--- src/rtl/phase_sequencer.sv ---
// phase_sequencer: intersection phase FSM that arms a downstream countdown timer and steps NS/EW heads.
// Latency: lights, phase and tmr_start are registered and change on the edge entering a phase's ARM cycle.
// Flow: one-cycle tmr_start strobe per phase, advance on tmr_done; optional WALK phase under SMARTFLOW_PED_EN.
module phase_sequencer #(
  parameter int WIDTH    = 8,
  parameter int T_GREEN  = 20,
  parameter int T_EXT    = 8,
  parameter int MAX_EXT  = 3,
  parameter int T_YELLOW = 4,
  parameter int T_ALLRED = 2,
  parameter int T_WALK   = 10
) (
  input  logic             clk,
  input  logic             reset_n,
  input  logic             ns_car,
  input  logic             ew_car,
  input  logic             tmr_done,
  output logic             tmr_start,
  output logic [WIDTH-1:0] tmr_load,
  output logic [1:0]       ns_light,
  output logic [1:0]       ew_light,
  output logic [2:0]       phase
`ifdef SMARTFLOW_PED_EN
  ,
  input  logic             ped_req,
  output logic             walk
`endif
);

  localparam int               EXT_W     = $clog2(MAX_EXT + 2);
  localparam logic [EXT_W-1:0] EXT_MAX   = EXT_W'(MAX_EXT);
  localparam logic [WIDTH-1:0] LD_GREEN  = WIDTH'(T_GREEN);
  localparam logic [WIDTH-1:0] LD_EXT    = WIDTH'(T_EXT);
  localparam logic [WIDTH-1:0] LD_YELLOW = WIDTH'(T_YELLOW);
  localparam logic [WIDTH-1:0] LD_ALLRED = WIDTH'(T_ALLRED);
  localparam logic [WIDTH-1:0] LD_WALK   = WIDTH'(T_WALK);

  localparam logic [1:0] RED = 2'b00;
  localparam logic [1:0] YEL = 2'b01;
  localparam logic [1:0] GRN = 2'b10;

  localparam logic [2:0] PH_IDLE = 3'd0;
  localparam logic [2:0] PH_AR   = 3'd1;
  localparam logic [2:0] PH_NSG  = 3'd2;
  localparam logic [2:0] PH_NSY  = 3'd3;
  localparam logic [2:0] PH_EWG  = 3'd4;
  localparam logic [2:0] PH_EWY  = 3'd5;
  localparam logic [2:0] PH_WALK = 3'd6;

  typedef enum logic [3:0] {
    S_IDLE, S_AR_ARM, S_AR_WAIT, S_NSG_ARM, S_NSG_WAIT, S_NSY_ARM, S_NSY_WAIT,
    S_EWG_ARM, S_EWG_WAIT, S_EWY_ARM, S_EWY_WAIT, S_WALK_ARM, S_WALK_WAIT
  } state_t;

  typedef enum logic {DIR_NS, DIR_EW} dir_t;

  state_t             state, state_nxt;
  dir_t               dir, dir_nxt;
  logic [EXT_W-1:0]   ext_cnt, ext_nxt;
  logic               start_nxt;
  logic [WIDTH-1:0]   load_nxt;
  logic [1:0]         ns_nxt, ew_nxt;
  logic [2:0]         phase_nxt;
  logic               ped_pend;
  state_t             green_sel;

  // ns_car is reserved for future priority logic; the FSM deliberately ignores it.
  logic unused_ns_car;
  assign unused_ns_car = ns_car;

  assign green_sel = (dir == DIR_NS) ? S_NSG_ARM : S_EWG_ARM;

  // Next state, timer arming and extension bookkeeping; tmr_done is ignored in ARM states (stale).
  // EW green never extends: its opposing sensor is not used for decisions.
  always_comb begin
    state_nxt = state;
    dir_nxt   = dir;
    ext_nxt   = ext_cnt;
    start_nxt = 1'b0;
    load_nxt  = tmr_load;
    case (state)
      S_IDLE:      begin state_nxt = S_AR_ARM; start_nxt = 1'b1; load_nxt = LD_ALLRED; end
      S_AR_ARM:    state_nxt = S_AR_WAIT;
      S_AR_WAIT:   if (tmr_done) begin
                     start_nxt = 1'b1;
                     if (ped_pend) begin state_nxt = S_WALK_ARM; load_nxt = LD_WALK; end
                     else          begin state_nxt = green_sel;  load_nxt = LD_GREEN; end
                   end
      S_WALK_ARM:  state_nxt = S_WALK_WAIT;
      S_WALK_WAIT: if (tmr_done) begin state_nxt = green_sel; start_nxt = 1'b1; load_nxt = LD_GREEN; end
      S_NSG_ARM:   state_nxt = S_NSG_WAIT;
      S_NSG_WAIT:  if (tmr_done) begin
                     start_nxt = 1'b1;
                     if (!ew_car && (ext_cnt < EXT_MAX) && !ped_pend) begin
                       state_nxt = S_NSG_ARM;
                       load_nxt  = LD_EXT;
                       ext_nxt   = ext_cnt + EXT_W'(1);
                     end else begin
                       state_nxt = S_NSY_ARM;
                       load_nxt  = LD_YELLOW;
                       ext_nxt   = '0;
                     end
                   end
      S_NSY_ARM:   state_nxt = S_NSY_WAIT;
      S_NSY_WAIT:  if (tmr_done) begin
                     state_nxt = S_AR_ARM; start_nxt = 1'b1; load_nxt = LD_ALLRED; dir_nxt = DIR_EW;
                   end
      S_EWG_ARM:   state_nxt = S_EWG_WAIT;
      S_EWG_WAIT:  if (tmr_done) begin
                     state_nxt = S_EWY_ARM; start_nxt = 1'b1; load_nxt = LD_YELLOW; ext_nxt = '0;
                   end
      S_EWY_ARM:   state_nxt = S_EWY_WAIT;
      S_EWY_WAIT:  if (tmr_done) begin
                     state_nxt = S_AR_ARM; start_nxt = 1'b1; load_nxt = LD_ALLRED; dir_nxt = DIR_NS;
                   end
      default:     state_nxt = S_IDLE;
    endcase
  end

  // Lights and phase code for the state being entered; an extension re-arm keeps the same values.
  always_comb begin
    ns_nxt    = RED;
    ew_nxt    = RED;
    phase_nxt = PH_IDLE;
    case (state_nxt)
      S_AR_ARM, S_AR_WAIT:     phase_nxt = PH_AR;
      S_NSG_ARM, S_NSG_WAIT:   begin phase_nxt = PH_NSG; ns_nxt = GRN; end
      S_NSY_ARM, S_NSY_WAIT:   begin phase_nxt = PH_NSY; ns_nxt = YEL; end
      S_EWG_ARM, S_EWG_WAIT:   begin phase_nxt = PH_EWG; ew_nxt = GRN; end
      S_EWY_ARM, S_EWY_WAIT:   begin phase_nxt = PH_EWY; ew_nxt = YEL; end
      S_WALK_ARM, S_WALK_WAIT: phase_nxt = PH_WALK;
      default:                 phase_nxt = PH_IDLE;
    endcase
  end

  // State register and registered outputs
  always_ff @(posedge clk or negedge reset_n) begin
    if (!reset_n) begin
      state     <= S_IDLE;
      dir       <= DIR_NS;
      ext_cnt   <= '0;
      tmr_start <= 1'b0;
      tmr_load  <= '0;
      ns_light  <= RED;
      ew_light  <= RED;
      phase     <= PH_IDLE;
    end else begin
      state     <= state_nxt;
      dir       <= dir_nxt;
      ext_cnt   <= ext_nxt;
      tmr_start <= start_nxt;
      tmr_load  <= load_nxt;
      ns_light  <= ns_nxt;
      ew_light  <= ew_nxt;
      phase     <= phase_nxt;
    end
  end

`ifdef SMARTFLOW_PED_EN
  // Pedestrian latch: cleared on the WALK-entry edge (beats a same-cycle request), ignored during WALK
  always_ff @(posedge clk or negedge reset_n) begin
    if (!reset_n) begin
      ped_pend <= 1'b0;
      walk     <= 1'b0;
    end else begin
      if (state_nxt == S_WALK_ARM)
        ped_pend <= 1'b0;
      else if (ped_req && (state != S_WALK_ARM) && (state != S_WALK_WAIT))
        ped_pend <= 1'b1;
      walk <= (state_nxt == S_WALK_ARM) || (state_nxt == S_WALK_WAIT);
    end
  end
`else
  assign ped_pend = 1'b0;
`endif

endmodule

--- config.mk ---
export PLATFORM = ihp-sg13g2
export DESIGN_NAME = phase_sequencer
export DESIGN_NICKNAME = d
export VERILOG_FILES = /design/src/rtl/phase_sequencer.sv
export SDC_FILE = /design/constraint.sdc
export NUM_CORES = 1
export LEC_CHECK = 0
export BUFFER_PORTS_ARGS = -buffer_cell sg13g2_buf_2
export CAP_MARGIN = 40
export CORE_MARGIN = 22
export CORE_UTILIZATION = 40
export DETAILED_ROUTE_END_ITERATION = 10
export PLACE_DENSITY_LB_ADDON = 0.2
export SLEW_MARGIN = 20
export SYNTH_ARGS = -nofsm -noshare
export SYNTH_HDL_FRONTEND = slang
export SYNTH_SLANG_ARGS = --single-unit
--- constraint.sdc ---
create_clock -name clk -period 1 [get_ports clk]
set_input_delay 0.2 -clock clk [delete_from_list [all_inputs] [get_ports clk]]
set_output_delay 0.2 -clock clk [all_outputs]
set_load 0.01 [all_outputs]
==> flow_results.xml, run 1 <==
<?xml version="1.0" encoding="UTF-8"?>
<metrics>
  <group name="sta">
    <metric name="worst_clock_skew" unit="ns">0.0136</metric>
    <metric name="setup_total_negative_slack" unit="ns">-0.0112</metric>
    <metric name="fanout_violations" unit="">0</metric>
    <metric name="final.min_clock_period" unit="ns">1.01</metric>
    <metric name="worst_slack" unit="ns">-0.0112</metric>
    <metric name="setup_repair_after_global_routing_missed_its_margin" unit="">true</metric>
    <metric name="timing.slew.headroom" unit="%">92.8</metric>
    <metric name="final-setup-viol-count" unit="">1</metric>
    <metric name="final_min_period_over_clock_period" unit="%">101</metric>
    <metric name="hold_slack" unit="ns">0.206</metric>
    <metric name="finalHoldViolCount" unit="">0</metric>
    <metric name="timing_worst_slew_pin_value" unit="ns">0.180</metric>
    <metric name="fmaxAchievable" unit="GHz">0.989</metric>
    <metric name="drv_slew" unit="">0</metric>
  </group>
  <group name="floorplan">
    <metric name="die_x" unit="um">115</metric>
    <metric name="rows" unit="">18</metric>
    <metric name="n_taps" unit="">0</metric>
    <metric name="die-area" unit="um2">13100</metric>
    <metric name="die_height" unit="um">115</metric>
    <metric name="coreArea" unit="um2">4770</metric>
    <metric name="ios" unit="">21</metric>
    <metric name="starting_density_of_the_core" unit="%">41.7</metric>
  </group>
  <group name="logic_synthesis">
    <metric name="synthTopCellsByArea" unit="">dfrbpq_1 (44%), o21ai_1 (5.9%), a21oi_1 (5.0%)</metric>
    <metric name="synth_top_cells_by_count" unit="">dfrbpq_1 (18), o21ai_1 (13), nand2_1 (12), a21oi_1 (11), nand3_1 (10)</metric>
    <metric name="warning_count_from_the_yosys_run" unit="">1</metric>
    <metric name="ys_seq_elements" unit="">18</metric>
    <metric name="synth.avg_cell_area" unit="um2">15.0</metric>
    <metric name="netlist_area" unit="um2">1990</metric>
    <metric name="synthCells" unit="">133</metric>
    <metric name="synth_most_common_cell" unit="">dfrbpq_1</metric>
    <metric name="yosys.area.top_type_share" unit="%">44.3</metric>
    <metric name="most_used_flip_flop_cell_after_synthesis" unit="">dfrbpq_1</metric>
    <metric name="synth_top_area_cell" unit="">dfrbpq_1</metric>
    <metric name="synth_cell_types" unit="">27</metric>
    <metric name="synth-seq-area-share" unit="%">44.3</metric>
  </group>
  <group name="route">
    <metric name="vias_per_cell" unit="">5.80</metric>
    <metric name="dr.pass1.iters" unit="">4</metric>
    <metric name="finalWirelength" unit="um">4250</metric>
    <metric name="wl_per_cell" unit="um">21.7</metric>
    <metric name="vias" unit="">1137</metric>
    <metric name="drt_first_iter_violations" unit="">129</metric>
    <metric name="drcViolationCount" unit="">0</metric>
    <metric name="drt.antenna.violating_nets" unit="">0</metric>
  </group>
  <group name="placed_design">
    <metric name="dp.cells" unit="">182</metric>
    <metric name="dpl_worst_slack" unit="ns">-0.0734</metric>
    <metric name="gp_congestion" unit="">0.516</metric>
    <metric name="io_buffers" unit="">15</metric>
    <metric name="post-dp-hpwl" unit="um">3310</metric>
  </group>
  <group name="grt">
    <metric name="grt.busiest_layer" unit="">Metal2</metric>
    <metric name="antenna_violations_before_repair" unit="">0</metric>
    <metric name="metal4_usage" unit="%">0.342</metric>
    <metric name="globalRoutemetal2Util" unit="%">12.1</metric>
    <metric name="grt_use_metal3" unit="%">7.89</metric>
    <metric name="overflow" unit="">0</metric>
    <metric name="via_count_of_the_first_global_routing_pass" unit="">1179</metric>
    <metric name="track_usage" unit="%">4.94</metric>
    <metric name="grt_pass1_wl" unit="um">6880</metric>
    <metric name="pin_count_of_the_biggest_net_entering_global_routing" unit="">9</metric>
  </group>
  <group name="clock_tree">
    <metric name="tritoncts" unit="">built</metric>
    <metric name="cts_num_sinks" unit="">18</metric>
    <metric name="ctsRootBufferMaster" unit="">buf_4</metric>
    <metric name="cts-htree-levels" unit="">2</metric>
    <metric name="post_cts_hold_buffer_count" unit="">0</metric>
    <metric name="insertion_delay" unit="ns">0.20</metric>
    <metric name="clockBufferDepth" unit="">2</metric>
    <metric name="cts_inserted_buffers" unit="">5</metric>
    <metric name="clk_transition_reported_paths" unit="ns">0.05</metric>
  </group>
  <group name="min_path">
    <metric name="hp-class" unit="">input port to asynchronous set/reset pin</metric>
  </group>
  <group name="power_and_ir_drop">
    <metric name="p_total" unit="mW">3.48</metric>
    <metric name="powerDensity" unit="nW/um2">1400</metric>
    <metric name="p_leak" unit="nW">151</metric>
    <metric name="peakVddDrop" unit="mV">9.77</metric>
  </group>
  <group name="setup_path">
    <metric name="ordered_cell_list_for_the_critical_path" unit="">and2_2 &gt; a22oi_1 &gt; nand3_1 &gt; a221oi_1 &gt; or3_1</metric>
    <metric name="worstPathArrival" unit="ns">1.10</metric>
    <metric name="critPathCaptureType" unit="">register</metric>
    <metric name="endpoint_required_time_on_the_critical_path" unit="ns">1.09</metric>
    <metric name="crit_start" unit="">state[3]</metric>
    <metric name="critPathMaxStageDelay" unit="ns">0.22</metric>
    <metric name="critical_path_peak_fanout" unit="">6</metric>
    <metric name="timing.critical_path.slowest_stage_cell" unit="">dfrbpq_2</metric>
    <metric name="rrSetupSlack" unit="ns">-0.01</metric>
    <metric name="reg2reg_to" unit="">phase[1]</metric>
    <metric name="r2r_cells" unit="">5</metric>
    <metric name="critPathKind" unit="">register to register</metric>
    <metric name="capturing_instance_or_port_of_the_critical_path" unit="">phase[1]</metric>
    <metric name="r2r_start" unit="">state[3]</metric>
    <metric name="setup.worst_path.start_class" unit="">register</metric>
  </group>
  <group name="layout">
    <metric name="design.final.nets" unit="">201</metric>
    <metric name="fillers" unit="">298</metric>
    <metric name="final_cells" unit="">196</metric>
    <metric name="area.growth.synth_to_final" unit="%">25.1</metric>
    <metric name="num_antenna_cells" unit="">0</metric>
    <metric name="layout-drive-gt1-share" unit="%">20.9</metric>
  </group>
  <group name="status">
    <metric name="failed_checks" unit="">negative setup slack</metric>
    <metric name="outcome" unit="">finished with violations</metric>
  </group>
  <group name="flow_run">
    <metric name="drv.max_cap_violation_count" unit="">0</metric>
  </group>
</metrics>
## layout make-up
class / count / area [um2] / area share [%]
clock inverters: 2 / 10.9 / 0.437
repair buffers: 66 / 544 / 21.9
multi-input cells: 95 / 909 / 36.5
flip-flops and latches: 18 / 891 / 35.8
inverters: 6 / 32.7 / 1.31
clock buffers: 5 / 72.6 / 2.92
tie cells: 4 / 29.0 / 1.17
## sequential cells by signal, summed over array words and instances, names as in the netlist
signal and cells:
state 3, dir 1, ext_cnt 2, ew_light 2
ns_light 2, phase 3, tmr_load 4, tmr_start 1
## layer usage
metal   up-vias  wire length [um]
Metal4        0               211
Metal5        -                 0
Metal2      506              2150
Metal1      595                 -
Metal3       36              1890
## power breakdown
group,switching [mW],internal [mW]
Sequential,0.158,1.40
Combinational,0.788,0.752
Clock,0.187,0.190
Total,1.13,2.34
## kinds of logic (layout without fill, tap and decap cells)
logic type      count (synthesis)  count (layout)  share of synthesized area [%]
compound gates                 39              39                           20.1
mux                             1               1                          0.912
buf+inv                        19              79                           9.66
flops                          18              18                           44.3
simple gates                   55              55                           24.6
other cells                     1               4                          0.365
## worst min path at each step
stage	startpoint	endpoint	slack (ns)	depth (start not counted)
after floorplan	ext_cnt[1]	ext_cnt[1]	0.27	2
after global placement	ext_cnt[1]	ext_cnt[1]	0.29	2
after detailed placement	ext_cnt[1]	ext_cnt[1]	0.30	2
after CTS	reset_n	dir	0.20	1
after global routing	reset_n	dir	0.20	1
final	reset_n	dir	0.21	1
## layout by cell type, fill, tap and decap left out, types with 3 or more instances in the layout
cell / netlist / final
a21o_1: 3 / 3
a21oi_1: 11 / 11
a221oi_1: 4 / 4
a22oi_1: 8 / 8
and2_1: 3 / 3
buf_1: 7 / 41
buf_2: 1 / 23
buf_4: 2 / 6
dfrbpq_1: 18 / 13
dfrbpq_2: 0 / 5
inv_1: 6 / 8
nand2_1: 12 / 12
nand2b_1: 7 / 7
nand3_1: 10 / 10
nor2_1: 6 / 6
nor2b_1: 5 / 5
o21ai_1: 13 / 13
tielo: 1 / 4
## worst max-delay path, delay by kind of cell (launching register included)
family           cells  cell delay (ns)
AO/OA/AOI/OAI        2             0.31
flip-flops           1             0.22
AND/OR/NAND/NOR      3             0.37
## repair_timing
item                                    4_1_cts  5_1_grt
pin swaps                                     5        7
resized for setup                             5        4
endpoints found under the setup margin        9       10
setup buffers                                 2        6
## stage by stage
| stage | util [%] | cell area (um2) |
|---|---|---|
| floorplan | - | 2010 |
| global placement | 49.1 | 2340 |
| CTS | 51.3 | 2450 |
| global route | 52.2 | 2490 |
| detailed placement | 49.1 | 2340 |
| finish | 52.2 | 2490 |
No activity file was read; power rests on OpenSTA's default activity.
==> run 2: changes to the inputs <==
--- a/config.mk
+++ b/config.mk
@@ -7,10 +7,12 @@
 export LEC_CHECK = 0
 export BUFFER_PORTS_ARGS = -buffer_cell sg13g2_buf_2
 export CAP_MARGIN = 40
+export CORE_ASPECT_RATIO = 2
 export CORE_MARGIN = 22
-export CORE_UTILIZATION = 40
+export CORE_UTILIZATION = 25
 export DETAILED_ROUTE_END_ITERATION = 10
 export PLACE_DENSITY_LB_ADDON = 0.2
+export RECOVER_POWER = 25
 export SLEW_MARGIN = 20
 export SYNTH_ARGS = -nofsm -noshare
 export SYNTH_HDL_FRONTEND = slang
==> run 2 against run 1 <==
Against the previous run: the flow still finishes with violations (negative setup slack); setup slack lost 0.034 ns; highest routed layer unchanged; largest cell class unchanged; combinational power grew 9.7%; first-iteration DRC count shrank 49%; global-route usage shrank 1.1 points; die area grew 39%; sequential power is essentially flat; utilization shrank 20 points.
==> flow_results.xml, run 2 (synthesis results as in run 1) <==
<?xml version="1.0" encoding="UTF-8"?>
<metrics>
  <group name="min_path">
    <metric name="holdCritStartpoint" unit="">ew_car</metric>
    <metric name="hp-class" unit="">input port to register</metric>
    <metric name="hold_depth" unit="">4</metric>
    <metric name="whs_endpoint" unit="">ext_cnt[1]</metric>
  </group>
  <group name="placed_design">
    <metric name="post-dp-hpwl" unit="um">3770</metric>
    <metric name="io_buffers" unit="">15</metric>
    <metric name="placement.cell_area" unit="um2">2380</metric>
    <metric name="gp_congestion" unit="">0.485</metric>
    <metric name="dpl_worst_slack" unit="ns">-0.0957</metric>
  </group>
  <group name="grt">
    <metric name="antenna_violations_before_repair" unit="">0</metric>
    <metric name="track_usage" unit="%">3.86</metric>
    <metric name="overflow" unit="">0</metric>
    <metric name="pin_count_of_the_biggest_net_entering_global_routing" unit="">9</metric>
    <metric name="via_count_of_the_first_global_routing_pass" unit="">1125</metric>
    <metric name="grt_pass1_wl" unit="um">7330</metric>
  </group>
  <group name="sta">
    <metric name="worst_clock_skew" unit="ns">0.00458</metric>
    <metric name="worst_slack" unit="ns">-0.0449</metric>
    <metric name="final-setup-viol-count" unit="">6</metric>
    <metric name="finalHoldViolCount" unit="">0</metric>
    <metric name="fmaxAchievable" unit="GHz">0.957</metric>
    <metric name="fanout_violations" unit="">0</metric>
    <metric name="timing.slew.headroom" unit="%">91.7</metric>
    <metric name="drv_slew" unit="">0</metric>
    <metric name="timing_worst_slew_pin_value" unit="ns">0.208</metric>
    <metric name="setup_repair_after_global_routing_missed_its_margin" unit="">true</metric>
    <metric name="setup_total_negative_slack" unit="ns">-0.134</metric>
    <metric name="final.min_clock_period" unit="ns">1.04</metric>
    <metric name="final_min_period_over_clock_period" unit="%">104</metric>
    <metric name="hold_slack" unit="ns">0.254</metric>
  </group>
  <group name="clock_tree">
    <metric name="cts-htree-levels" unit="">2</metric>
    <metric name="insertion_delay" unit="ns">0.19</metric>
    <metric name="post_cts_hold_buffer_count" unit="">0</metric>
    <metric name="tritoncts" unit="">built</metric>
    <metric name="cts_inserted_buffers" unit="">5</metric>
    <metric name="clk_transition_reported_paths" unit="ns">0.04</metric>
    <metric name="cts_num_sinks" unit="">18</metric>
    <metric name="clockBufferDepth" unit="">2</metric>
    <metric name="ctsRootBufferMaster" unit="">buf_4</metric>
  </group>
  <group name="setup_path">
    <metric name="critPathMaxStageDelay" unit="ns">0.21</metric>
    <metric name="critPathKind" unit="">register to register</metric>
    <metric name="worstPathArrival" unit="ns">1.11</metric>
    <metric name="timing.critical_path.slowest_stage_cell" unit="">dfrbpq_2</metric>
    <metric name="rrSetupSlack" unit="ns">-0.04</metric>
    <metric name="endpoint_required_time_on_the_critical_path" unit="ns">1.07</metric>
    <metric name="critical_path_peak_fanout" unit="">6</metric>
    <metric name="setup.worst_path.start_class" unit="">register</metric>
    <metric name="worst_path_dominant_cell_family" unit="">simple AND/OR/NAND/NOR gates</metric>
    <metric name="timing.critical_path.depth" unit="">6</metric>
    <metric name="cp_num_buf_inv" unit="">1</metric>
    <metric name="reg2reg_to" unit="">phase[1]</metric>
    <metric name="ordered_cell_list_for_the_critical_path" unit="">buf_8 &gt; and2_1 &gt; a22oi_1 &gt; nand3_1 &gt; a221oi_1 &gt; or3_1</metric>
    <metric name="r2r_start" unit="">state[1]</metric>
    <metric name="r2r_cells" unit="">6</metric>
    <metric name="critPathCaptureType" unit="">register</metric>
  </group>
  <group name="route">
    <metric name="wl_per_cell" unit="um">23.3</metric>
    <metric name="drt_first_iter_violations" unit="">66</metric>
    <metric name="finalWirelength" unit="um">4600</metric>
    <metric name="drt.antenna.violating_nets" unit="">0</metric>
    <metric name="drcViolationCount" unit="">0</metric>
    <metric name="dr.pass1.iters" unit="">4</metric>
    <metric name="vias" unit="">1108</metric>
    <metric name="vias_per_cell" unit="">5.62</metric>
  </group>
  <group name="power_and_ir_drop">
    <metric name="peakVddDrop" unit="mV">7.40</metric>
    <metric name="p_leak" unit="nW">337</metric>
    <metric name="p_total" unit="mW">3.59</metric>
    <metric name="powerDensity" unit="nW/um2">1410</metric>
  </group>
  <group name="layout">
    <metric name="fillers" unit="">558</metric>
    <metric name="final_common_cell" unit="">buf_1</metric>
    <metric name="design.final.nets" unit="">202</metric>
    <metric name="area.growth.synth_to_final" unit="%">27.9</metric>
    <metric name="biggestRegsByFlops" unit="">tmr_load: 4 flops, phase: 3 flops, state: 3 flops</metric>
    <metric name="num_antenna_cells" unit="">0</metric>
    <metric name="layout-drive-gt1-share" unit="%">21.8</metric>
    <metric name="largest_register" unit="">tmr_load</metric>
    <metric name="largest_register_ffs" unit="">4</metric>
    <metric name="final_area" unit="um2">2550</metric>
    <metric name="final_cell_mix" unit="">buf_1 (44), buf_2 (19), dfrbpq_1 (15)</metric>
  </group>
  <group name="floorplan">
    <metric name="die_x" unit="um">107</metric>
    <metric name="coreArea" unit="um2">7840</metric>
    <metric name="rows" unit="">33</metric>
    <metric name="starting_density_of_the_core" unit="%">25.4</metric>
    <metric name="ios" unit="">21</metric>
    <metric name="n_taps" unit="">0</metric>
    <metric name="die_height" unit="um">170</metric>
    <metric name="die-area" unit="um2">18200</metric>
  </group>
  <group name="status">
    <metric name="failed_checks" unit="">negative setup slack</metric>
    <metric name="outcome" unit="">finished with violations</metric>
  </group>
  <group name="flow_run">
    <metric name="drv.max_cap_violation_count" unit="">0</metric>
  </group>
</metrics>
run 2: changes by cell type in the layout (fill, tap and decap cells not counted):
cell	before	now
a21oi_2	0	3
nor2b_1	5	4
nand2_1	12	11
nor2_2	2	3
nand2_2	0	1
dfrbpq_1	13	15
dfrbpq_2	5	3
buf_1	41	44
buf_8	1	3
nor2_1	6	5
buf_2	23	19
nor2b_2	2	3
a21oi_1	11	8
run 2: metal layers:
metal / wire, um / track usage [%] / share of wire [%] / up-vias
Metal1: - / - / - / 596
Metal2: 2920 / 11.5 / 63 / 491
Metal3: 1570 / 4.76 / 34 / 21
Metal4: 111 / 0 / 2.4 / 0
Metal5: 0 / 0 / 0 / -
run 2: cell type report:
class                           count  area (um2)  area share [%]
Clock buffer                        5        72.6            2.85
Clock inverter                      2        10.9           0.428
Inverter                            6        32.7            1.28
Timing Repair Buffer               67         577            22.7
Multi-Input combinational cell     95         936            36.8
Sequential cell                    18         887            34.9
Tie cell                            4        29.0            1.14
run 2: worst reg2reg max path, delay by kind of cell (launching register included):
| family | cells | stage delay [ns] |
|---|---|---|
| AND/OR/NAND/NOR | 3 | 0.33 |
| AO/OA/AOI/OAI | 2 | 0.31 |
| flip-flops | 1 | 0.21 |
| buffers and inverters | 1 | 0.09 |
run 2: worst max path at each step:
| stage | startpoint | to | slack, ns |
|---|---|---|---|
| 3_5_place_dp | state[2] | phase[1] | -0.1 |
| 3_3_place_gp | state[3] | phase[1] | -0.08 |
| 5_1_grt | state[1] | phase[1] | -0.11 |
| 6_report | state[1] | phase[1] | -0.04 |
| 4_1_cts | state[1] | phase[1] | -0.04 |
| 2_1_floorplan | tmr_start | phase[1] | 0.05 |
run 2: report_power, final:
group / internal [mW] / switching [mW]
logic: 0.827 / 0.862
registers: 1.40 / 0.144
clock network: 0.190 / 0.176
total: 2.41 / 1.18
run 2: what timing repair did:
action,in CTS,in global routing
pin swaps,5,4
resized for setup,11,2
setup endpoints to repair,10,11
setup buffers,3,2
run 2: metrics by stage:
stage	utilization, %	instances
after detailed placement	30.4	186
after global placement	30.4	186
after global routing	32.5	197
after floorplan	-	136
final	32.5	197
after CTS	32.3	196
==> run 3: changes to the inputs <==
--- a/config.mk
+++ b/config.mk
@@ -11,7 +11,7 @@
 export CORE_MARGIN = 22
 export CORE_UTILIZATION = 25
 export DETAILED_ROUTE_END_ITERATION = 10
-export PLACE_DENSITY_LB_ADDON = 0.2
+export PLACE_DENSITY_LB_ADDON = 0.08
 export RECOVER_POWER = 25
 export SLEW_MARGIN = 20
 export SYNTH_ARGS = -nofsm -noshare
==> run 3 against run 2 <==
Against the previous run: the flow still finishes with violations (negative setup slack); combinational power about the same; global-route usage increased by 0.28 points; cell count increased by 1.5%; total power increased by 0.80%; clock-buffer cell count unchanged.
==> flow_results.xml, run 3 (synthesis results as in run 1) <==
<?xml version="1.0" encoding="UTF-8"?>
<metrics>
  <group name="route">
    <metric name="drcViolationCount" unit="">0</metric>
    <metric name="wl_per_cell" unit="um">25.1</metric>
    <metric name="vias_per_cell" unit="">5.77</metric>
    <metric name="vias" unit="">1154</metric>
    <metric name="finalWirelength" unit="um">5020</metric>
    <metric name="drt.antenna.violating_nets" unit="">0</metric>
    <metric name="dr.pass1.iters" unit="">4</metric>
    <metric name="drt_first_iter_violations" unit="">101</metric>
  </group>
  <group name="grt">
    <metric name="antenna_violations_before_repair" unit="">0</metric>
    <metric name="overflow" unit="">0</metric>
    <metric name="via_count_of_the_first_global_routing_pass" unit="">1176</metric>
    <metric name="pin_count_of_the_biggest_net_entering_global_routing" unit="">9</metric>
    <metric name="track_usage" unit="%">4.15</metric>
    <metric name="grt_pass1_wl" unit="um">7850</metric>
  </group>
  <group name="flow_run">
    <metric name="drv.max_cap_violation_count" unit="">0</metric>
  </group>
  <group name="sta">
    <metric name="drv_slew" unit="">0</metric>
    <metric name="timing_worst_slew_pin_value" unit="ns">0.234</metric>
    <metric name="final.min_clock_period" unit="ns">1.05</metric>
    <metric name="final-setup-viol-count" unit="">4</metric>
    <metric name="timing.slew.headroom" unit="%">90.7</metric>
    <metric name="setup_total_negative_slack" unit="ns">-0.137</metric>
    <metric name="setup_repair_after_global_routing_missed_its_margin" unit="">true</metric>
    <metric name="worst_clock_skew" unit="ns">0.00863</metric>
    <metric name="final_min_period_over_clock_period" unit="%">105</metric>
    <metric name="worst_slack" unit="ns">-0.0484</metric>
    <metric name="fanout_violations" unit="">0</metric>
    <metric name="fmaxAchievable" unit="GHz">0.954</metric>
    <metric name="finalHoldViolCount" unit="">0</metric>
  </group>
  <group name="clock_tree">
    <metric name="cts_inserted_buffers" unit="">5</metric>
    <metric name="tritoncts" unit="">built</metric>
    <metric name="ctsRootBufferMaster" unit="">buf_4</metric>
    <metric name="insertion_delay" unit="ns">0.19</metric>
    <metric name="clk_transition_reported_paths" unit="ns">0.05</metric>
    <metric name="post_cts_hold_buffer_count" unit="">0</metric>
    <metric name="cts-htree-levels" unit="">2</metric>
    <metric name="cts_num_sinks" unit="">18</metric>
    <metric name="clockBufferDepth" unit="">2</metric>
  </group>
  <group name="setup_path">
    <metric name="setup.worst_path.start_class" unit="">register</metric>
    <metric name="critPathKind" unit="">register to register</metric>
    <metric name="endpoint_required_time_on_the_critical_path" unit="ns">1.08</metric>
    <metric name="worstPathArrival" unit="ns">1.13</metric>
    <metric name="critPathCaptureType" unit="">register</metric>
    <metric name="critical_path_peak_fanout" unit="">5</metric>
  </group>
  <group name="power_and_ir_drop">
    <metric name="powerDensity" unit="nW/um2">1420</metric>
    <metric name="power.switching" unit="mW">1.22</metric>
    <metric name="power.switching_fraction" unit="%">33.6</metric>
    <metric name="power.share.clock" unit="%">10.9</metric>
    <metric name="p_total" unit="mW">3.62</metric>
    <metric name="peakVddDrop" unit="mV">17.9</metric>
    <metric name="p_leak" unit="nW">337</metric>
    <metric name="share_of_total_power_in_sequential_cells" unit="%">42.2</metric>
    <metric name="cell_internal_power" unit="mW">2.40</metric>
    <metric name="p_comb_share" unit="%">46.9</metric>
  </group>
  <group name="floorplan">
    <metric name="n_taps" unit="">0</metric>
    <metric name="die-area" unit="um2">18200</metric>
    <metric name="starting_density_of_the_core" unit="%">25.4</metric>
    <metric name="die_height" unit="um">170</metric>
    <metric name="ios" unit="">21</metric>
    <metric name="rows" unit="">33</metric>
    <metric name="coreArea" unit="um2">7840</metric>
    <metric name="die_x" unit="um">107</metric>
  </group>
  <group name="placed_design">
    <metric name="post-dp-hpwl" unit="um">3840</metric>
    <metric name="dp.cells" unit="">185</metric>
    <metric name="dpl_worst_slack" unit="ns">-0.0986</metric>
    <metric name="io_buffers" unit="">15</metric>
    <metric name="gp_congestion" unit="">0.488</metric>
  </group>
  <group name="layout">
    <metric name="largest_register" unit="">tmr_load</metric>
    <metric name="area.growth.synth_to_final" unit="%">28.5</metric>
    <metric name="num_antenna_cells" unit="">0</metric>
    <metric name="biggestRegsByFlops" unit="">tmr_load: 4 flops, phase: 3 flops, state: 3 flops</metric>
    <metric name="fillers" unit="">562</metric>
    <metric name="design.final.nets" unit="">205</metric>
    <metric name="final_cell_mix" unit="">buf_1 (45), buf_2 (21), dfrbpq_1 (15)</metric>
    <metric name="largest_register_ffs" unit="">4</metric>
    <metric name="final_common_cell" unit="">buf_1</metric>
    <metric name="layout-drive-gt1-share" unit="%">22.5</metric>
    <metric name="final_cells" unit="">200</metric>
  </group>
  <group name="status">
    <metric name="failed_checks" unit="">negative setup slack</metric>
    <metric name="outcome" unit="">finished with violations</metric>
  </group>
  <group name="min_path">
    <metric name="hp-class" unit="">input port to asynchronous set/reset pin</metric>
  </group>
</metrics>
run 3: changes by cell type in the layout (fill, tap and decap cells not counted), sizes merged:
cell / previous run / this run
buf: 72 / 75
run 3: metal layers:
| metal | vias up | wire (um) | part of all wire [%] | track usage [%] |
|---|---|---|---|---|
| Metal5 | - | 0 | 0 | 0 |
| Metal4 | 0 | 278 | 5.5 | 0 |
| Metal3 | 35 | 1760 | 35 | 5.29 |
| Metal2 | 516 | 2980 | 59 | 12.1 |
| Metal1 | 603 | - | - | - |
run 3: power groups by stage:
stage | sequential, mW | combinational (mW) | clock [mW]
after floorplan | 1.52 | 0.975 | 0
after global placement | 1.53 | 1.56 | 0
after detailed placement | 1.54 | 1.55 | 0
after CTS | 1.53 | 1.62 | 0.407
after global routing | 1.56 | 1.90 | 0.430
final | 1.53 | 1.70 | 0.395
run 3: path summary, 6_finish.rpt:
check	start	end	slack (ns)	cells after the start
max	state[2]	phase[1]	-0.05	6
min	reset_n	state[1]	0.26	1
max reg2reg	state[2]	phase[1]	-0.05	6
min reg2reg	tmr_load[3]	tmr_load[3]	0.31	2
max in group asynchronous	reset_n	ew_light[0]	0.42	2
min in group clk	ew_car	ext_cnt[1]	0.30	5
run 3: timing repair:
item	CTS	global route
setup buffers	2	6
hold endpoints to repair	0	0
cloned	0	0
pin swaps	3	10
gates resized for setup	7	7
endpoints found under the setup margin	9	13
run 3: critical path: stages, from the launching register on:
cell	delay (ns)
dfrbpq_2	0.22
buf_1	0.10
nor2b_1	0.11
o21ai_1	0.12
a221oi_1	0.19
buf_2	0.12
or3_1	0.08
run 3: metrics by stage:
| step | util (%) | hold WS, ns | instance area (um2) |
|---|---|---|---|
| finish | 32.6 | 0.263 | 2560 |
| floorplan | - | 0.272 | 2010 |
| detailed placement | 30.1 | 0.297 | 2360 |
| global placement | 30.1 | 0.288 | 2360 |
| global route | 32.6 | 0.269 | 2560 |
| CTS | 31.8 | 0.214 | 2490 |
run 3: cell type report:
| type | count | area (um2) | area share, % |
|---|---|---|---|
| Clock buffer | 5 | 72.6 | 2.84 |
| Clock inverter | 2 | 10.9 | 0.426 |
| Inverter | 6 | 32.7 | 1.28 |
| Multi-Input combinational cell | 95 | 933 | 36.5 |
| Sequential cell | 18 | 887 | 34.7 |
| Tie cell | 4 | 29.0 | 1.13 |
| Timing Repair Buffer | 70 | 593 | 23.2 |
